`config.mk`:
```
export PLATFORM = ihp-sg13g2
export DESIGN_NAME = cpf_frame_sequencer
export DESIGN_NICKNAME = d
export VERILOG_FILES = /design/src/rtl/cpf_frame_sequencer.sv
export SDC_FILE = /design/constraint.sdc
export NUM_CORES = 1
export LEC_CHECK = 0
export BUFFER_PORTS_ARGS = -buffer_cell sg13g2_buf_4
export CORE_ASPECT_RATIO = 0.75
export CORE_MARGIN = 20
export CORE_UTILIZATION = 25
export CTS_CLUSTER_DIAMETER = 40
export DETAILED_ROUTE_END_ITERATION = 12
export PLACE_DENSITY = 0.47
export SYNTH_ARGS = -nofsm -noshare
export SYNTH_HDL_FRONTEND = slang
export SYNTH_SLANG_ARGS = --single-unit
```
`constraint.sdc`:
```
create_clock -name clk -period 2.1 [get_ports clk]
set_input_delay 0.315 -clock clk [delete_from_list [all_inputs] [get_ports clk]]
set_output_delay 0.315 -clock clk [all_outputs]
set_load 0.05 [all_outputs]
```
`src/rtl/cpf_frame_sequencer.sv`:
```
`default_nettype none
// ============================================================================
// Module   : cpf_frame_sequencer
// Brief    : Serialises one status/control/address/payload frame per handshake
//            into the CP_F encoder byte stream, with K28.5 idle fill, CRC-slot
//            and CRC-reset strobes. Optional EOF cycle: CPF_SEQ_EOF_EN.
// Revision : 1.0 - initial release
// ============================================================================
module cpf_frame_sequencer #(
    parameter int         DATA_BYTES = 4,
    parameter int         MIN_IDLE   = 2,
    parameter logic [7:0] IDLE_CHAR  = 8'hBC
) (
    input  logic                    clk,
    input  logic                    reset,
    input  logic                    frame_valid,
    output logic                    frame_ready,
    input  logic [7:0]              status_in,
    input  logic [7:0]              control_in,
    input  logic [7:0]              address_in,
    input  logic [8*DATA_BYTES-1:0] payload_in,
    output logic [7:0]              byte_out,
    output logic                    is_control_byte,
    output logic                    is_crc_byte,
    output logic                    crc_reset,
    output logic                    busy,
    output logic                    frame_done
);

    localparam logic [3:0] c_st_idle    = 4'd0;
    localparam logic [3:0] c_st_sof     = 4'd1;
    localparam logic [3:0] c_st_status  = 4'd2;
    localparam logic [3:0] c_st_control = 4'd3;
    localparam logic [3:0] c_st_addr    = 4'd4;
    localparam logic [3:0] c_st_data    = 4'd5;
    localparam logic [3:0] c_st_crc     = 4'd6;
    localparam logic [3:0] c_st_eof     = 4'd7;
    localparam logic [3:0] c_st_gap     = 4'd8;

    localparam int         c_pw         = 8 * DATA_BYTES;
    localparam logic [7:0] c_eof_char   = 8'hFD;
    localparam logic [5:0] c_last_idx   = 6'(DATA_BYTES - 1);
    localparam int         c_gap_init   = (MIN_IDLE > 0) ? MIN_IDLE - 1 : 0;
    localparam logic [7:0] c_gap_load   = 8'(c_gap_init);

    logic [3:0]      r_state;
    logic [7:0]      r_status;
    logic [7:0]      r_control;
    logic [7:0]      r_address;
    logic [c_pw-1:0] r_payload;
    logic [5:0]      r_idx;
    logic [7:0]      r_gap_cnt;
    logic [7:0]      r_byte;
    logic            r_is_control;
    logic            r_is_crc;
    logic            r_crc_reset;
    logic            r_busy;
    logic            r_frame_done;

    always_ff @(posedge clk) begin
        if (reset) begin
            r_state      <= c_st_idle;
            r_status     <= 8'h00;
            r_control    <= 8'h00;
            r_address    <= 8'h00;
            r_payload    <= '0;
            r_idx        <= 6'd0;
            r_gap_cnt    <= 8'd0;
            r_byte       <= IDLE_CHAR;
            r_is_control <= 1'b1;
            r_is_crc     <= 1'b0;
            r_crc_reset  <= 1'b1;
            r_busy       <= 1'b0;
            r_frame_done <= 1'b0;
        end else begin
            r_frame_done <= 1'b0;
            case (r_state)
                c_st_idle: begin
                    if (frame_valid) begin
                        r_status     <= status_in;
                        r_control    <= control_in;
                        r_address    <= address_in;
                        r_payload    <= payload_in;
                        r_state      <= c_st_sof;
                        r_byte       <= IDLE_CHAR;
                        r_is_control <= 1'b1;
                        r_crc_reset  <= 1'b1;
                        r_busy       <= 1'b1;
                    end
                end
                c_st_sof: begin
                    r_state      <= c_st_status;
                    r_byte       <= r_status;
                    r_is_control <= 1'b0;
                    r_crc_reset  <= 1'b0;
                end
                c_st_status: begin
                    r_state <= c_st_control;
                    r_byte  <= r_control;
                end
                c_st_control: begin
                    r_state <= c_st_addr;
                    r_byte  <= r_address;
                end
                c_st_addr: begin
                    // Payload leaves MSB byte first by shifting the capture left.
                    r_state   <= c_st_data;
                    r_byte    <= r_payload[c_pw-1 -: 8];
                    r_payload <= r_payload << 8;
                    r_idx     <= 6'd0;
                end
                c_st_data: begin
                    if (r_idx == c_last_idx) begin
                        r_state  <= c_st_crc;
                        r_byte   <= 8'h00;
                        r_is_crc <= 1'b1;
                    end else begin
                        r_byte    <= r_payload[c_pw-1 -: 8];
                        r_payload <= r_payload << 8;
                        r_idx     <= r_idx + 6'd1;
                    end
                end
`ifdef CPF_SEQ_EOF_EN
                c_st_crc: begin
                    r_state      <= c_st_eof;
                    r_byte       <= c_eof_char;
                    r_is_control <= 1'b1;
                    r_is_crc     <= 1'b0;
                    r_crc_reset  <= 1'b1;
                end
                c_st_eof: begin
                    r_byte       <= IDLE_CHAR;
                    r_is_control <= 1'b1;
                    r_crc_reset  <= 1'b1;
                    r_busy       <= 1'b0;
                    r_frame_done <= 1'b1;
                    if (MIN_IDLE == 0) begin
                        r_state <= c_st_idle;
                    end else begin
                        r_state   <= c_st_gap;
                        r_gap_cnt <= c_gap_load;
                    end
                end
`else
                c_st_crc: begin
                    r_byte       <= IDLE_CHAR;
                    r_is_control <= 1'b1;
                    r_is_crc     <= 1'b0;
                    r_crc_reset  <= 1'b1;
                    r_busy       <= 1'b0;
                    r_frame_done <= 1'b1;
                    if (MIN_IDLE == 0) begin
                        r_state <= c_st_idle;
                    end else begin
                        r_state   <= c_st_gap;
                        r_gap_cnt <= c_gap_load;
                    end
                end
`endif
                c_st_gap: begin
                    if (r_gap_cnt == 8'd0) begin
                        r_state <= c_st_idle;
                    end else begin
                        r_gap_cnt <= r_gap_cnt - 8'd1;
                    end
                end
                default: begin
                    r_state      <= c_st_idle;
                    r_byte       <= IDLE_CHAR;
                    r_is_control <= 1'b1;
                    r_is_crc     <= 1'b0;
                    r_crc_reset  <= 1'b1;
                    r_busy       <= 1'b0;
                end
            endcase
        end
    end

    assign frame_ready     = (r_state == c_st_idle);
    assign byte_out        = r_byte;
    assign is_control_byte = r_is_control;
    assign is_crc_byte     = r_is_crc;
    assign crc_reset       = r_crc_reset;
    assign busy            = r_busy;
    assign frame_done      = r_frame_done;

endmodule
`default_nettype wire

```
==> impl_metrics.py, run 1 <==
metrics = {
    "status": {
        "status": "finished, violations left",
        "violations": "max-fanout violations",
    },
    "clock_tree": {
        "insertion_delay_ns": 0.30,
        "clk_path_buf_depth": 2,
        "cts_tree": "built",
        "cts.sinks": 86,
        "post_cts_resized": 0,
        "cts_buffers": 17,
        "clk_pin_slew_ns": 0.03,
        "cts-root-buf": "buf_8",
        "cts-htree-levels": 4,
        "hold_buffers": 0,
        "cts_setup_buffers": 0,
    },
    "floorplan": {
        "dieArea_um2": 51000,
        "num_tap_cells": 0,
        "core-area_um2": 33200,
        "rows": 41,
        "initial_core_util_pct": 25.9,
        "die_x_um": 254,
        "die_h_um": 201,
        "ioPinCount": 73,
    },
    "min_path": {
        "worstHoldPathType": "in -> reg",
        "hold_depth": 3,
    },
    "grt": {
        "top_usage_layer": "Metal2",
        "grt-ovfl-total": 0,
        "metal4_usage_pct": 0.0262,
        "grt_pass1_wl_um": 30200,
        "grt_usage_pct": 5.18,
        "antenna_found_initial": 0,
        "grt_pass1_vias": 4505,
        "use_metal3_pct": 8.94,
        "grt_use_metal2_pct": 12.1,
        "grt_max_degree": 17,
    },
    "placement": {
        "gp_congestion": 0.510,
        "numPortBuffers": 72,
        "dpl.hpwl_um": 15900,
        "dpl.cell_count": 713,
    },
    "yosys": {
        "synth_seq_cells": 86,
        "synth_warnings": 1,
        "syn_avg_cell_area_um2": 15.7,
        "synthCells": 550,
        "synth_area_um2": 8610,
        "yosysSeqAreaShare_pct": 48.9,
        "ys_types": 32,
    },
    "setup_path": {
        "critPathMostFrequentCell": "buf_1",
        "crit_slowest_cell": "or4_1",
        "slowest_delay_ns": 0.29,
        "path_cells": "or4_1 > nor3_2 > o21ai_1 > buf_1 > buf_1 > a221oi_1",
        "required_ns": 2.25,
        "cp_max_fo": 8,
        "cp-end-kind": "flip-flop",
        "critical_path_class": "reg -> reg",
        "start_kind": "flip-flop",
        "reg2reg_depth": 6,
        "arrival_ns": 1.64,
    },
    "pwr": {
        "ir_drop_mv": 3.88,
        "power_mw": 4.62,
        "p_leak_nw": 1440,
        "pwr_density_cell_nw_per_um2": 422,
    },
    "finish": {
        "area_growth_pct": 27.2,
        "fin_util_pct": 33.0,
        "nets": 791,
        "n_antenna_cell": 0,
        "drive_gt1_share_pct": 14.1,
        "fin_cells": 740,
    },
    "routing": {
        "vias": 4154,
        "final_antenna_net_count": 0,
        "wl_per_cell_um": 26.4,
        "drc_errors": 0,
        "firstDrtPassIters": 4,
        "drt_iter0_markers": 149,
        "wl_um": 19600,
        "avgViaCountPerCell": 5.61,
    },
    "sta": {
        "rsz0062_at_grt": "no",
        "slew_viol_final": 0,
        "worstMarginPinSlew_ns": 0.324,
        "hold_violations": 0,
        "setup_violations": 0,
        "max_freq_mhz": 669,
        "slew-limit-headroom_pct": 87.1,
        "min_period_over_period_pct": 71.2,
        "fin_tns_setup_ns": 0,
        "drv_fanout": 1,
        "min_period_ns": 1.49,
        "finClkSkew_ns": 0.00247,
    },
    "run": {
        "cap_violations": 0,
    },
}
==> worst max-delay path: cells and delay by family, from the launching register on <==
kind / cells / cell delay, ns
DFF: 1 / 0.22
buffers and inverters: 2 / 0.37
and+or+nand+nor: 2 / 0.46
AOI/OAI and AO/OA: 2 / 0.30
==> routing by layer <==
layer | wire (um) | up-vias
Metal4 | 139 | 0
Metal1 | - | 2250
Metal3 | 9130 | 35
Metal5 | 0 | -
Metal2 | 10300 | 1869
==> cells by family after synthesis <==
group	after synthesis	synth area share (%)
compound gates	162	19.7
xor+xnor	2	0.337
buf+inv	107	9.93
flops	86	48.9
mux	7	1.48
other cells	1	0.0843
simple gates	185	19.5
==> state kept, by name, indices dropped and copies added, names as in the netlist <==
register / cells
r_gap_cnt: 8
r_control: 8
r_idx: 6
byte_out: 8
r_status: 8
r_address: 8
crc_reset: 1
busy: 1
frame_done: 1
is_crc_byte: 1
r_payload: 32
r_state: 4
==> through the flow <==
| step | hold slack [ns] | setup slack [ns] | area [um^2] |
|---|---|---|---|
| floorplan | 0.267 | 0.714 | 9220 |
| global placement | 0.287 | 0.659 | 10100 |
| detailed placement | 0.284 | 0.611 | 10100 |
| CTS | 0.169 | 0.587 | 10900 |
| global route | 0.167 | 0.452 | 10900 |
| finish | 0.189 | 0.606 | 10900 |
==> path summary, 6_finish.rpt <==
kind / startpoint / endpoint / slack [ns]
worst max-delay path: r_idx[2] / r_payload[20] / 0.61
worst min register to register: r_gap_cnt[7] / r_gap_cnt[7] / 0.29
worst min-delay path: control_in[1] / r_control[1] / 0.19
worst max register to register: r_idx[2] / r_payload[20] / 0.61
==> placed cells by master, fill, tap and decap left out, drive strengths merged <==
| master | count |
|---|---|
| a21o | 10 |
| a21oi | 43 |
| a221oi | 32 |
| a22oi | 10 |
| and2 | 4 |
| buf | 148 |
| dfrbpq | 86 |
| inv | 64 |
| mux2 | 7 |
| nand2 | 60 |
| nand2b | 12 |
| nand3 | 14 |
| nand3b | 5 |
| nand4 | 2 |
| nor2 | 38 |
| nor2b | 5 |
| nor3 | 18 |
| nor4 | 16 |
| o21ai | 67 |
| or2 | 7 |
| or3 | 1 |
| or4 | 3 |
| tiehi | 86 |
| xnor2 | 2 |
==> synth_stat cells <==
library cell   n  area share (%)
tiehi          1           0.084
nand3_1       14             1.5
xnor2_1        2            0.34
nand4_1        2            0.25
inv_1         54             3.4
nand3b_1       5            0.74
mux2_1         7             1.5
nor4_1         9             1.1
nand2_1       58             4.9
buf_8          7             1.9
nor2_1        38             3.2
or3_1          1            0.15
nand2_2        2            0.25
nor4_2         7             1.8
a22oi_1       10             1.3
o21ai_1       67             7.1
nor2b_1        4            0.42
nand2b_1      11             1.2
a21oi_1       43             4.5
buf_4          5            0.84
nor3_1        16             1.7
buf_2         14             1.5
dfrbpq_1      86              49
or4_1          3            0.51
or2_1          7            0.74
and2_1         4            0.42
nor3_2         2            0.38
nand2b_2       1            0.17
nor2b_2        1            0.15
a21o_1        10             1.5
buf_1         27             2.3
a221oi_1      32             5.4
==> power by group <==
group          total, mW  switching (mW)  internal [mW]
registers           2.43          0.0551           2.37
clock network       1.70           0.542           1.15
logic              0.493           0.295          0.197
==> area by class of cell <==
type,instances,area [um^2]
clock buffers,17,749
clock inverters,10,54.4
fillers,2210,22200
inverters,54,294
multi-input cells,356,3530
flip-flops and latches,86,4210
tie cells,86,624
repair buffers,131,1480
Note: power is estimated with default switching activity, not from simulation.
==> inputs of run 2 (changes only) <==
Settings changed: ABC_AREA set to 1, PLACE_DENSITY 0.47 to 0.48.
Clock period 2.1 ns to 1.4 ns, I/O delays scaled along.
==> impl_metrics.py, run 2 <==
metrics = {
    "status": {
        "status": "finished, violations left",
        "violations": "max-fanout violations",
    },
    "clock_tree": {
        "insertion_delay_ns": 0.30,
        "hold_buffers": 0,
        "clk_path_buf_depth": 2,
        "cts-root-buf": "buf_8",
        "cts_buffers": 17,
        "clk_pin_slew_ns": 0.03,
        "cts.sinks": 86,
        "cts-htree-levels": 4,
        "cts_tree": "built",
    },
    "sta": {
        "min_period_over_period_pct": 93.8,
        "hold_ws_ns": 0.102,
        "drv_fanout": 1,
        "rsz0062_at_grt": "yes",
        "max_freq_mhz": 761,
        "setup_violations": 0,
        "slew-limit-headroom_pct": 87.3,
        "min_period_ns": 1.31,
        "finClkSkew_ns": 0.00474,
        "slew_viol_final": 0,
        "fin_tns_setup_ns": 0,
        "worstMarginPinSlew_ns": 0.319,
        "hold_violations": 0,
    },
    "setup_path": {
        "start_kind": "flip-flop",
        "cp-startpoint": "r_state[0]",
        "cp-end-kind": "flip-flop",
        "cp_max_fo": 8,
        "required_ns": 1.58,
        "critical_path_class": "reg -> reg",
        "arrival_ns": 1.49,
        "reg2reg_from": "r_state[0]",
        "ff2ff_setup_slack_ns": 0.09,
    },
    "floorplan": {
        "initial_core_util_pct": 25.6,
        "dieArea_um2": 47700,
        "ioPinCount": 73,
        "die_x_um": 246,
        "num_tap_cells": 0,
        "core-area_um2": 31000,
        "die_h_um": 194,
        "rows": 40,
    },
    "finish": {
        "final_common_cell": "a21oi_1",
        "drive_gt1_share_pct": 17.5,
        "n_antenna_cell": 0,
        "final_cell_mix": "a21oi_1, tiehi, dfrbpq_1, buf_4, o21ai_1",
        "area_growth_pct": 35.0,
        "nets": 795,
        "top_register": "r_payload",
        "largest_reg_flops": 32,
    },
    "routing": {
        "vias": 3900,
        "final_antenna_net_count": 0,
        "avgViaCountPerCell": 5.24,
        "wl_per_cell_um": 23.0,
        "firstDrtPassIters": 4,
        "wl_um": 17100,
        "drc_errors": 0,
        "drt_iter0_markers": 146,
    },
    "pwr": {
        "pwr_density_cell_nw_per_um2": 667,
        "ir_drop_mv": 17.5,
        "p_leak_nw": 1330,
    },
    "min_path": {
        "worstHoldPathType": "in -> reg",
        "hp-start": "payload_in[1]",
    },
    "grt": {
        "top_usage_layer": "Metal2",
        "grt_pass1_wl_um": 26500,
        "use_metal3_pct": 8.46,
        "grt-ovfl-total": 0,
        "grt_usage_pct": 4.92,
        "metal4_usage_pct": 0.0855,
        "grt_pass1_vias": 4063,
        "grt_use_metal2_pct": 11.5,
        "antenna_found_initial": 0,
        "grt_max_degree": 17,
    },
    "placement": {
        "dpl.hpwl_um": 13500,
        "numPortBuffers": 72,
        "gp_congestion": 0.512,
    },
    "yosys": {
        "syn_avg_cell_area_um2": 15.1,
        "yosysMostFrequentCell": "a21oi_1",
        "yosysSeqAreaShare_pct": 53.2,
        "synth_area_um2": 7920,
        "ys_types": 24,
        "synth_top_area_share_pct": 53.2,
        "synth.largest_area_cell": "dfrbpq_1",
        "synthCells": 526,
        "synth.area.top_cells": "dfrbpq_1, a21oi_1, o21ai_1",
        "synth_flop_cell": "dfrbpq_1",
        "synth_warnings": 1,
        "synthTopCellsByCount": "a21oi_1, dfrbpq_1, o21ai_1, nand2_1, inv_1",
        "synth_seq_cells": 86,
    },
    "run": {
        "cap_violations": 0,
    },
}
-- run 2: cell count changes after synthesis, sizes merged, moves of 5 or more --
cell	change
a21oi	+64
or2	-7
a22oi	-8
mux2	-7
buf	-20
nand3b	-5
nand2b	-5
nor2b	+25
a221oi	-32
a21o	-10
nor4	-15
-- run 2: area by class of cell --
class,count,area (um^2)
clock buffers,17,749
repair buffers,139,1640
fillers,2045,20300
flip-flops and latches,86,4220
multi-input cells,350,3080
clock inverters,10,54.4
inverters,56,319
tie cells,86,624
-- run 2: per-stage QoR --
step / power [mW] / instance area, um^2 / util, % / cells / setup slack [ns]
after floorplan: 4.25 / 8540 / - / 611 / 0.218
after global placement: 4.56 / 9710 / 31.3 / 706 / 0.0677
after detailed placement: 4.57 / 9710 / 31.3 / 706 / 0.0438
after CTS: 7.14 / 10500 / 33.9 / 733 / 0.0301
after global routing: 7.40 / 10700 / 34.5 / 744 / -0.0103
final: 7.13 / 10700 / 34.5 / 744 / 0.0866
-- run 2: per-layer routing --
metal	routed length, um	vias to the layer above
Metal1	-	2154
Metal2	8820	1685
Metal3	8020	61
Metal4	273	0
Metal5	0	-
-- run 2: worst paths after layout --
kind                                     end  cells after the start
worst min register to register      r_idx[1]                      2
worst max register to register  r_address[1]                      9
worst min-delay path            r_payload[1]                      3
worst max-delay path            r_address[1]                      9
-- run 2: repair_timing --
| item | 4_1_cts | 5_1_grt |
|---|---|---|
| endpoints found under the setup margin | 0 | 43 |
| gates resized for setup | 0 | 22 |
| setup buffers | 0 | 11 |
-- run 2: cells by family after synthesis --
family / after synthesis / share of synthesized area, %
xor+xnor: 2 / 0.366
buf+inv: 89 / 8.11
flops: 86 / 53.2
other cells: 1 / 0.0916
compound gates: 175 / 20.1
simple gates: 173 / 18.2
-- run 2: critical path, cell delays in order (launching register included) --
cell and delay, ns:
dfrbpq_1 0.22, nor2_2 0.10, nand2_1 0.12, inv_2 0.06
nand2_2 0.11, buf_1 0.15, buf_2 0.13, buf_2 0.12
o21ai_1 0.12, a21oi_1 0.05
-- run 2: where the power goes --
group / switching (mW) / internal, mW
clock network: 0.814 / 1.73
registers: 0.0865 / 3.63
logic: 0.479 / 0.383
==> inputs of run 3 (changes only) <==
--- a/config.mk
+++ b/config.mk
@@ -14,3 +14,3 @@
 export DETAILED_ROUTE_END_ITERATION = 12
-export PLACE_DENSITY = 0.48
+export PLACE_DENSITY = 0.46
 export SYNTH_ARGS = -nofsm -noshare
--- a/constraint.sdc
+++ b/constraint.sdc
@@ -3,2 +3,2 @@
 set_output_delay 0.21 -clock clk [all_outputs]
-set_load 0.05 [all_outputs]
+set_load 0.02 [all_outputs]
==> impl_metrics.py, run 3 (same netlist as run 2, synthesis figures left out) <==
metrics = {
    "status": {
        "status": "finished, violations left",
        "violations": "max-fanout violations",
    },
    "grt": {
        "grt_pass1_wl_um": 26400,
        "grt_usage_pct": 4.93,
        "antenna_found_initial": 0,
        "grt_pass1_vias": 4089,
        "grt-ovfl-total": 0,
        "grt_max_degree": 17,
    },
    "sta": {
        "finClkSkew_ns": 0.00652,
        "slew_viol_final": 0,
        "setup_violations": 0,
        "slew-limit-headroom_pct": 90.1,
        "drv_fanout": 1,
        "fin_tns_setup_ns": 0,
        "hold_violations": 0,
        "min_period_ns": 1.28,
        "max_freq_mhz": 783,
        "min_period_over_period_pct": 91.2,
        "worstMarginPinSlew_ns": 0.248,
        "hold_ws_ns": 0.0819,
        "rsz0062_at_grt": "yes",
    },
    "pwr": {
        "p_leak_nw": 1330,
        "p_sw_share_pct": 18.8,
        "p_comb_share_pct": 10.8,
        "ir_drop_mv": 11.0,
        "pwr_density_cell_nw_per_um2": 665,
        "p_int_mw": 5.71,
        "seqPwrFrac_pct": 52.8,
        "clkPwrFrac_pct": 36.4,
        "netSwitchingPower_mw": 1.33,
    },
    "run": {
        "cap_violations": 0,
    },
    "routing": {
        "final_antenna_net_count": 0,
        "vias": 3782,
        "firstDrtPassIters": 4,
        "drt_iter0_markers": 141,
        "drc_errors": 0,
        "wl_um": 16900,
        "avgViaCountPerCell": 5.13,
        "wl_per_cell_um": 22.9,
    },
    "finish": {
        "fin_util_pct": 34.1,
        "largest_reg_flops": 32,
        "nets": 788,
        "top_register": "r_payload",
        "final_cell_mix": "a21oi_1, dfrbpq_1, tiehi, buf_4, o21ai_1",
        "n_antenna_cell": 0,
        "area_growth_pct": 33.6,
        "final_common_cell": "a21oi_1",
        "drive_gt1_share_pct": 16.4,
    },
    "setup_path": {
        "path_depth": 9,
        "critical_path_class": "reg -> reg",
        "path_cells": "inv_1 > nand3_1 > buf_4 > buf_2 > buf_2 > buf_1 > nor2b_1 > a21oi_1 > a21oi_1",
        "required_ns": 1.57,
        "start_kind": "flip-flop",
        "cp_max_fo": 8,
        "slowest_delay_ns": 0.20,
        "arrival_ns": 1.45,
        "crit_slowest_cell": "dfrbpq_1",
        "reg2reg_depth": 9,
        "cp-end-kind": "flip-flop",
        "critPathBufInv": 5,
        "crit_family": "buffers and inverters",
    },
    "clock_tree": {
        "clk_pin_slew_ns": 0.03,
        "cts_buffers": 17,
        "insertion_delay_ns": 0.30,
        "cts-root-buf": "buf_8",
        "cts-htree-levels": 4,
        "cts.sinks": 86,
        "clk_path_buf_depth": 2,
        "cts_tree": "built",
        "hold_buffers": 0,
    },
    "placement": {
        "dpl.hpwl_um": 13500,
        "numPortBuffers": 72,
        "gp_congestion": 0.507,
    },
    "floorplan": {
        "num_tap_cells": 0,
        "ioPinCount": 73,
        "rows": 40,
        "die_x_um": 246,
        "die_h_um": 194,
        "initial_core_util_pct": 25.6,
        "dieArea_um2": 47700,
        "core-area_um2": 31000,
    },
    "min_path": {
        "worstHoldPathType": "in -> reg",
        "hold_depth": 2,
    },
}
## run 3: cell count changes in the layout (fill, tap and decap cells not counted), sizes merged
cell	previous run	this run
buf	156	149
## run 3: worst paths after layout
check / from / endpoint / slack [ns]
worst max-delay path: r_state[1] / r_payload[13] / 0.12
worst min-delay path: reset / r_idx[5] / 0.08
worst max register to register: r_state[1] / r_payload[13] / 0.12
worst min register to register: r_idx[1] / r_idx[1] / 0.29
## run 3: final cells by class
type | count | area, um^2
fill | 2045 | 20400
sequential | 86 | 4210
multi-input combinational | 350 | 3070
timing repair buffer | 132 | 1550
tie | 86 | 624
clock inverter | 10 | 54.4
clock buffer | 17 | 749
inverter | 56 | 318
## run 3: metrics by stage
stage	setup slack, ns	instances	cell area (um^2)	total power [mW]
after global routing	-0.000459	737	10600	7.32
after CTS	0.0390	734	10500	7.11
after global placement	0.101	707	9720	4.50
after floorplan	0.262	611	8540	4.20
after detailed placement	0.0425	707	9720	4.51
final	0.123	737	10600	7.04
## run 3: power groups by stage
stage | combinational, mW | clock, mW | sequential (mW)
after CTS | 0.763 | 2.62 | 3.72
after global routing | 0.862 | 2.72 | 3.74
after detailed placement | 0.759 | 0 | 3.75
final | 0.759 | 2.56 | 3.72
after floorplan | 0.468 | 0 | 3.73
after global placement | 0.755 | 0 | 3.75
## run 3: per-layer routing
metal	GRT usage [%]	vias to the layer above	wire, um
Metal5	0	-	0
Metal4	0	0	182
Metal3	8.48	36	7900
Metal2	11.6	1602	8790
Metal1	-	2144	-
## run 3: worst reg2reg max path: cells and delay by family (launching register included)
kind                   cells  stage delay (ns)
AO/OA/AOI/OAI              2             0.15
buffers and inverters      5             0.55
flip-flops                 1             0.20
AND/OR/NAND/NOR            2             0.25
## run 3: what timing repair did
item / in CTS / in global routing
gates resized for setup: 0 / 10
setup buffers: 0 / 3
endpoints found under the setup margin: 0 / 47
